File: src/rtl/iq_pkg.sv
// Shared issue-queue sizing constants, used by the allocation controller,
// the issue queue storage and the select arbiter.
package iq_pkg;
  localparam int unsigned DECODE_NUM = 4;
  localparam int unsigned ISSUE_NUM  = 4;
  localparam int unsigned CIQ_DEPTH  = 16;
  localparam int unsigned AGE        = 5;
  localparam int unsigned IDX_W      = $clog2(CIQ_DEPTH);
  localparam int unsigned CNT_W      = $clog2(CIQ_DEPTH + 1);

  typedef logic [IDX_W-1:0] iq_idx_t;
endpackage

File: src/rtl/iq_free_picker.sv
// Combinational scan of the busy bitmap: the first NUM free entry indices in
// ascending order, with a valid bit each, plus the total free-entry count.
module iq_free_picker
  import iq_pkg::*;
#(
  parameter int unsigned NUM   = DECODE_NUM,
  parameter int unsigned DEPTH = CIQ_DEPTH,
  parameter int unsigned IW    = IDX_W,
  parameter int unsigned CW    = CNT_W
) (
  input  logic [DEPTH-1:0]        i_busy,
  output logic [NUM-1:0][IW-1:0]  o_idx,
  output logic [NUM-1:0]          o_vld,
  output logic [CW-1:0]           o_free_cnt
);

  logic [CW-1:0] w_seen;

  always_comb begin
    o_idx  = '0;
    o_vld  = '0;
    w_seen = '0;
    for (int unsigned e = 0; e < DEPTH; e++) begin
      if (!i_busy[e]) begin
        // constant-index compare keeps the write port select lint-clean
        for (int unsigned k = 0; k < NUM; k++) begin
          if (w_seen == CW'(k)) begin
            o_idx[k] = IW'(e);
            o_vld[k] = 1'b1;
          end
        end
        w_seen = w_seen + CW'(1);
      end
    end
    o_free_cnt = w_seen;
  end

endmodule

File: src/rtl/issue_queue_alloc_ctrl.sv
// Centralized issue-queue entry allocator: all-or-nothing dispatch into the
// lowest free entries, age tagging, and release on arbiter grants.
module issue_queue_alloc_ctrl #(
  parameter int unsigned DECODE_NUM = iq_pkg::DECODE_NUM,
  parameter int unsigned ISSUE_NUM  = iq_pkg::ISSUE_NUM,
  parameter int unsigned CIQ_DEPTH  = iq_pkg::CIQ_DEPTH,
  parameter int unsigned AGE        = iq_pkg::AGE
) (
  input  logic                                     clk,
  input  logic                                     rst_n,
  input  logic [DECODE_NUM-1:0]                    dispatch_req,
  input  logic                                     flush,
  input  logic [ISSUE_NUM-1:0][iq_pkg::IDX_W-1:0]  arbit_addr,
  input  logic [ISSUE_NUM-1:0]                     arbit_grant,
  output logic [DECODE_NUM-1:0][iq_pkg::IDX_W-1:0] free_addr,
  output logic [DECODE_NUM-1:0]                    free_valid,
  output logic [DECODE_NUM-1:0][AGE-1:0]           age,
  output logic                                     dispatch_stall,
  output logic [4:0]                               iq_count,
  output logic                                     iq_full,
  output logic                                     iq_empty
);

  localparam int unsigned IW = iq_pkg::IDX_W;
  localparam int unsigned CW = 5;

  logic [CIQ_DEPTH-1:0]         r_busy;
  logic [AGE-1:0]               r_age_cnt;
  logic [CIQ_DEPTH-1:0]         w_busy_nxt;
  logic [AGE-1:0]               w_age_nxt;
  logic [DECODE_NUM-1:0][IW-1:0] w_pick_idx;
  logic [DECODE_NUM-1:0]        w_pick_vld;
  logic [CW-1:0]                w_free_cnt;
  logic [CW-1:0]                w_req_cnt;
  logic [CW-1:0]                w_rank;
  logic                         w_accept;

  iq_free_picker #(
    .NUM   (DECODE_NUM),
    .DEPTH (CIQ_DEPTH),
    .IW    (IW),
    .CW    (CW)
  ) u_picker (
    .i_busy     (r_busy),
    .o_idx      (w_pick_idx),
    .o_vld      (w_pick_vld),
    .o_free_cnt (w_free_cnt)
  );

  always_comb begin
    w_req_cnt = '0;
    for (int unsigned i = 0; i < DECODE_NUM; i++)
      w_req_cnt = w_req_cnt + CW'(dispatch_req[i]);
    // same-cycle releases are not counted as free: picker sees r_busy only
    w_accept       = rst_n & ~flush & (w_req_cnt <= w_free_cnt);
    dispatch_stall = flush | ((|dispatch_req) & ~w_accept);
  end

  always_comb begin
    free_addr  = '0;
    free_valid = '0;
    age        = '0;
    w_rank     = '0;
    for (int unsigned i = 0; i < DECODE_NUM; i++) begin
      age[i] = r_age_cnt + AGE'(w_rank);
      if (dispatch_req[i]) begin
        for (int unsigned k = 0; k < DECODE_NUM; k++) begin
          if (w_rank == CW'(k)) begin
            free_addr[i]  = w_pick_idx[k];
            free_valid[i] = w_accept & w_pick_vld[k];
          end
        end
      end
      w_rank = w_rank + CW'(dispatch_req[i]);
    end
  end

  always_comb begin
    w_busy_nxt = r_busy;
    w_age_nxt  = r_age_cnt;
    // release before allocate: a grant aimed at a free entry must not undo
    // that entry's allocation in the same cycle
    for (int unsigned j = 0; j < ISSUE_NUM; j++)
      if (arbit_grant[j]) w_busy_nxt[arbit_addr[j]] = 1'b0;
    for (int unsigned i = 0; i < DECODE_NUM; i++)
      if (free_valid[i]) w_busy_nxt[free_addr[i]] = 1'b1;
    if (w_accept) w_age_nxt = r_age_cnt + AGE'(w_req_cnt);
    if (flush) begin
      w_busy_nxt = '0;
      w_age_nxt  = '0;
    end
  end

  always_ff @(posedge clk or negedge rst_n) begin
    if (!rst_n) begin
      r_busy    <= '0;
      r_age_cnt <= '0;
    end else begin
      r_busy    <= w_busy_nxt;
      r_age_cnt <= w_age_nxt;
    end
  end

  always_comb begin
    iq_count = '0;
    for (int unsigned e = 0; e < CIQ_DEPTH; e++)
      iq_count = iq_count + CW'(r_busy[e]);
    iq_full  = (iq_count == CW'(CIQ_DEPTH));
    iq_empty = (iq_count == '0);
  end

endmodule

File: config.mk
export PLATFORM = ihp-sg13g2
export DESIGN_NAME = issue_queue_alloc_ctrl
export DESIGN_NICKNAME = d
export VERILOG_FILES = /design/src/rtl/iq_pkg.sv /design/src/rtl/iq_free_picker.sv /design/src/rtl/issue_queue_alloc_ctrl.sv
export SDC_FILE = /design/constraint.sdc
export NUM_CORES = 1
export LEC_CHECK = 0
export BUFFER_PORTS_ARGS = -buffer_cell sg13g2_buf_2
export CELL_PAD_IN_SITES_DETAIL_PLACEMENT = 1
export CELL_PAD_IN_SITES_GLOBAL_PLACEMENT = 2
export CORE_ASPECT_RATIO = 0.7
export CORE_MARGIN = 35
export CORE_UTILIZATION = 40
export DETAILED_ROUTE_END_ITERATION = 8
export PLACE_DENSITY = 0.95
export SLEW_MARGIN = 20
export SYNTH_ARGS = -nofsm -noshare
export SYNTH_HDL_FRONTEND = slang
export SYNTH_SLANG_ARGS = --single-unit
File: constraint.sdc
create_clock -name clk -period 5.9 [get_ports clk]
set_input_delay 0.885 -clock clk [delete_from_list [all_inputs] [get_ports clk]]
set_output_delay 0.885 -clock clk [all_outputs]
set_load 0.005 [all_outputs]
==> flow_summary.ini, run 1 <==
[floorplanning]
core_area_um2 = 27700
die_h_um = 212.5
die_area_um2 = 58150
ios = 75
start_util = 0.4192
die_w_um = 273.6
taps = 0
std_cell_rows = 36

[global_routing]
grt_pass1_wl_mm = 58.58
grt_overflow = 0
grt_max_degree = 9
grt_pass1_vias = 8588
track_usage = 0.08326
antenna_found_initial = 0

[worst_setup_path]
worst-setup-path-type = flop to output pin
critPathRequiredTime_ps = 5020
worst-path-max-fanout = 8
worstSetupStartpointType = flop
worst-r2r-setup-slack_ps = 1500
cp.arrival_ps = 3980
end_kind = output pin

[drt]
drt_iter0_drc = 540
vias = 8380
routedWlPerCell_um = 33.37
drc = 0
antenna_left = 0
postRouteWirelength_mm = 38.64
first_pass_iters = 5
vias_per_cell = 7.237

[place]
gp_congestion = 0.5492
place_ws_ps = 1274
hpwl_mm = 32.94
port_buffers = 74

[clock_network]
cts_setup_buffers = 0
cts_buffers = 5
clk_pin_slew_worst_paths_ps = 30
cts-root-buf = buf_8
cts_max_path_buffers = 2
clock-sinks = 21
h-tree-depth = 2
cts_repair_resize_count = 0
ctsHoldBuffers = 0
tritoncts = done
clock_latency_ps = 150

[timing]
slew-limit-headroom = 0.7955
whs_ps = 379.6
final.min_clock_period_ps = 4865
setup_viol = 0
slew_violations = 0
report.final.hold_viol_count = 0
fin_tns_setup_ps = 0
drv_fanout = 0
setup_slack_ps = 1035
fmax_ghz = 0.2056
rsz0062_at_grt = no
tightest_slew_ps = 512.7
fin_crit_sh = 0.8245
fin_skew_ps = 5.186

[yosys]
ys_types = 38
synth_fp_nets = 1133
yosysSeqAreaShare = 0.08863
syn_inst = 1106
syn_area_per_cell_um2 = 10.50
ys_seq_elements = 21
yosysWarnings = 1
ys.flop_type = dfrbpq_1
synthesis.area_um2 = 11610

[final_layout]
syn_to_final_growth_pct = 3.939
layout_commonest_cell = nor2_1
nFillCells = 2244
finalNetCount = 1184
diodes = 0
final_cell_mix = nor2_1 (150), o21ai_1 (109), nand2_1 (108)
layout-drive-gt1-share = 0.08463

[hold_path]
hold_path_class = flop to flop

[pwr]
power.density_nw_per_um2 = 209.5
ir_drop_mv = 5.366
p_leak_nw = 894.3

[run]
cap_violations = 0

[status]
status = completed
[synth_stat cells, types with 6 or more instances]
cell	instances	area, um^2
nor3_1	38	344.7
nand3_1	59	535.2
inv_1	29	157.9
dfrbpq_1	21	1029
a21o_1	24	304.8
nand3b_1	12	152.4
or2_1	15	136.1
nor2b_1	15	136.1
xor2_1	20	290.3
a21oi_1	77	698.5
buf_1	88	638.7
and3_1	12	152.4
nand4_1	22	239.5
nor4_1	29	315.7
nand2_1	108	783.8
o21ai_1	109	988.8
nor4_2	6	130.6
buf_4	6	87.09
a22oi_1	37	401.4
buf_2	12	108.9
nor2_1	150	1089
xnor2_1	65	943.5
a221oi_1	32	464.5
and2_1	40	362.9
mux2_1	21	381.0
nand2b_1	24	217.7
and4_1	10	145.2
[flip-flops by register name, summed over array words and instances (netlist names)]
name       cells
r_age_cnt      5
r_busy        16
[final timing paths]
path	to	start	cells after the start
min in group asynchronous	r_busy[8]	rst_n	2
worst min-delay path	r_age_cnt[2]	r_age_cnt[2]	2
max in group asynchronous	r_age_cnt[0]	rst_n	3
worst max-delay path	free_addr[15]	r_busy[0]	14
worst min register to register	r_age_cnt[2]	r_age_cnt[2]	2
worst max register to register	r_busy[5]	r_busy[0]	16
[where the power goes]
| part | switching, mW | internal [mW] |
|---|---|---|
| registers | 0.0171 | 0.218 |
| logic | 1.40 | 0.785 |
| clock network | 0.0428 | 0.0641 |
[through the flow]
step,power [mW],utilization,area [um^2],instances
after global routing,2.701,0.4357,12070,1158
after floorplan,1.869,-,11610,1106
after global placement,2.302,0.4308,11930,1150
after CTS,2.467,0.4357,12070,1158
after detailed placement,2.347,0.4308,11930,1150
final,2.528,0.4357,12070,1158
[final cells by class]
type,instances,area [um^2],area share
Sequential cell,21,1029,0.08526
Multi-Input combinational cell,945,9486,0.7862
Clock buffer,5,117.9,0.009774
Timing Repair Buffer,154,1252,0.1038
Inverter,30,165.1,0.01368
Clock inverter,3,16.33,0.001353
[routing by layer]
metal	vias up	wire, um	share of wire	GRT usage
Metal1	3997	-	-	-
Metal2	4029	17400	0.45	0.1815
Metal3	338	19490	0.50	0.1524
Metal4	16	1603	0.041	0.0009552
Metal5	-	149	0.0039	0.0007558
[logic make-up after synthesis]
logic type,after synthesis,synth area share
flip-flops,21,0.08863
multiplexers,21,0.03283
AND/OR/NAND/NOR,556,0.4267
buffers and inverters,140,0.09426
AO/OA/AOI/OAI,283,0.2512
XOR/XNOR,85,0.1063
[worst max-delay path: stages, from the launching register on]
cell and delay, ps:
dfrbpq_1 210, xor2_1 320, xnor2_1 430, xnor2_1 480
xnor2_1 480, xor2_1 440, mux2_1 260, a221oi_1 100
o21ai_1 280, and2_2 200, inv_2 40, nand2_1 40
nand4_1 320, and2_1 160, buf_2 80
Note: power is estimated with default switching activity, not from simulation.
==> run 2, diff against run 1 <==
ABC_AREA = 1   (was default)
CORE_UTILIZATION = 34   (was 40)
PLACE_DENSITY = 0.89   (was 0.95)
clock period = 4.7 ns   (was 5.9 ns; I/O delays follow)
==> run 2 against run 1 <==
Net effect: non-clock buffer count shrank 20; critical path depth is 18 higher; clock skew fell by 2.7 ps; synthesized cell count decreased by 17%; final cell count decreased by 12%; setup slack worse by 810 ps; sequential share of layout area increased by 1.9 points; first-iteration DRC count down 38%; worst hold slack gained 7.0 ps; utilization down 3.5 points; register-to-register slack got worse by 1100 ps; critical path type unchanged; highest routed layer unchanged.
==> flow_summary.ini, run 2 <==
[status]
status = completed

[hold_path]
hold_path_depth = 1
hold_start = r_age_cnt[4]
hold_path_class = flop to flop
min_to = r_age_cnt[4]

[worst_setup_path]
worst-r2r-setup-slack_ps = 430
reg2reg_depth = 36
worstSetupStartpointType = flop
worst-setup-path-type = flop to output pin
r2r_end = r_busy[2]
critPathRequiredTime_ps = 3990
cp_slowest_cell = nand3_1
r2r_start = r_busy[0]
end_kind = output pin
slowest_delay_ps = 230
worst-path-max-fanout = 6
cp.arrival_ps = 3770

[global_routing]
track_usage = 0.06923
antenna_found_initial = 0
grt_pass1_wl_mm = 43.94
grt_max_degree = 9
grt_overflow = 0
grt_pass1_vias = 6550

[timing]
fin_skew_ps = 2.478
fmax_ghz = 0.2236
slew-limit-headroom = 0.8466
setup_viol = 0
report.final.hold_viol_count = 0
rsz0062_at_grt = yes
slew_violations = 0
drv_fanout = 0
final.min_clock_period_ps = 4473
tightest_slew_ps = 384.7
setup_slack_ps = 227.1
fin_tns_setup_ps = 0
fin_crit_sh = 0.9517

[floorplanning]
ios = 75
start_util = 0.3576
die_area_um2 = 53860
die_w_um = 262.8
taps = 0
std_cell_rows = 34
die_h_um = 205.0
core_area_um2 = 24740

[final_layout]
layout-drive-gt1-share = 0.1965
final_cell_mix = nand2_1 (163), inv_1 (109), nor2_1 (106)
largestRegisters = r_busy (16), r_age_cnt (5)
largest_reg_flops = 16
finalNetCount = 1049
diodes = 0
syn_to_final_growth_pct = 11.90
fin_util = 0.4002
regMostFlops = r_busy
layout.cells.non_filler = 1023
layout_commonest_cell = nand2_1

[place]
dp.cells = 972
place_ws_ps = 107.7
port_buffers = 74
gp_congestion = 0.5200
hpwl_mm = 25.71

[clock_network]
clk_pin_slew_worst_paths_ps = 30
tritoncts = done
clock-sinks = 21
clock_latency_ps = 140
h-tree-depth = 2
cts_buffers = 5
cts_max_path_buffers = 2
ctsHoldBuffers = 0
cts-root-buf = buf_8

[yosys]
synth_fp_nets = 940
syn_inst = 913
synth_top_area_cell = nand2_1
ys_seq_elements = 21
yosysWarnings = 1
ys_types = 32
ys.flop_type = dfrbpq_1
synth_area_leaders = nand2_1 (14%), dfrbpq_1 (12%), nor2_1 (8.9%)
yosysSeqAreaShare = 0.1163
synthesis.area_um2 = 8847
synthTopCellsByCount = nand2_1 (174), inv_1 (110), nor2_1 (109)
syn_area_per_cell_um2 = 9.690
synth_top_area_frac = 0.1428
synth_most_common_cell = nand2_1

[drt]
drc = 0
postRouteWirelength_mm = 30.05
vias = 6303
routedWlPerCell_um = 29.37
drt_iter0_drc = 336
vias_per_cell = 6.161
antenna_left = 0
first_pass_iters = 5

[run]
cap_violations = 0
run 2: area by class of cell:
cell class	count	area, um^2
Fill cell	2066	14840
Multi-Input combinational cell	741	6895
Timing Repair Buffer	134	1163
Sequential cell	21	1032
Inverter	119	675.0
Clock buffer	5	117.9
Clock inverter	3	16.33
run 2: worst max path at each step:
stage / from / end / slack, ps / depth (start not counted)
floorplan: r_busy[0] / free_valid[2] / 1050 / 39
global placement: r_busy[0] / free_valid[2] / 270 / 38
detailed placement: r_busy[0] / free_valid[2] / 110 / 34
CTS: r_busy[0] / free_valid[2] / 0.8 / 36
global route: r_busy[0] / free_valid[2] / -80 / 39
finish: r_busy[0] / free_addr[10] / 230 / 32
run 2: metrics by stage:
step	cell area [um^2]	hold WS, ps
2_1_floorplan	8847	401.2
3_3_place_gp	9330	387.2
3_5_place_dp	9330	383.9
4_1_cts	9500	396.6
5_1_grt	9899	431.8
6_report	9899	386.5
run 2: cell families (layout without fill, tap and decap cells):
group | count (synthesis) | in the layout | share of synthesized area
flip-flops | 21 | 21 | 0.1163
buffers and inverters | 151 | 261 | 0.1108
AND/OR/NAND/NOR | 577 | 577 | 0.5591
AO/OA/AOI/OAI | 119 | 119 | 0.1400
XOR/XNOR | 45 | 45 | 0.07384
run 2: critical path, delay by kind of cell, from the launching register on:
| family | cells | cell delay (ps) |
|---|---|---|
| AOI/OAI and AO/OA | 1 | 150 |
| buffers and inverters | 6 | 490 |
| DFF | 1 | 220 |
| and+or+nand+nor | 25 | 2790 |
run 2: repair_timing:
item | 4_1_cts | 5_1_grt
setup buffers | 4 | 39
cloned | 0 | 0
pin swaps | 2 | 26
setup endpoints to repair | 2 | 35
gates resized for setup | 0 | 22
run 2: routing by layer:
layer	vias up	wire length [um]	global-route usage	part of all wire
Metal5	-	3	0	0.00010
Metal4	2	501	0.0001577	0.017
Metal3	113	15480	0.1326	0.52
Metal2	2981	14060	0.1448	0.47
Metal1	3207	-	-	-
Power of run 2 is left out: the tool's default activity adds up to more than one toggle a clock period on the data nets, which glitch-free logic cannot reach.
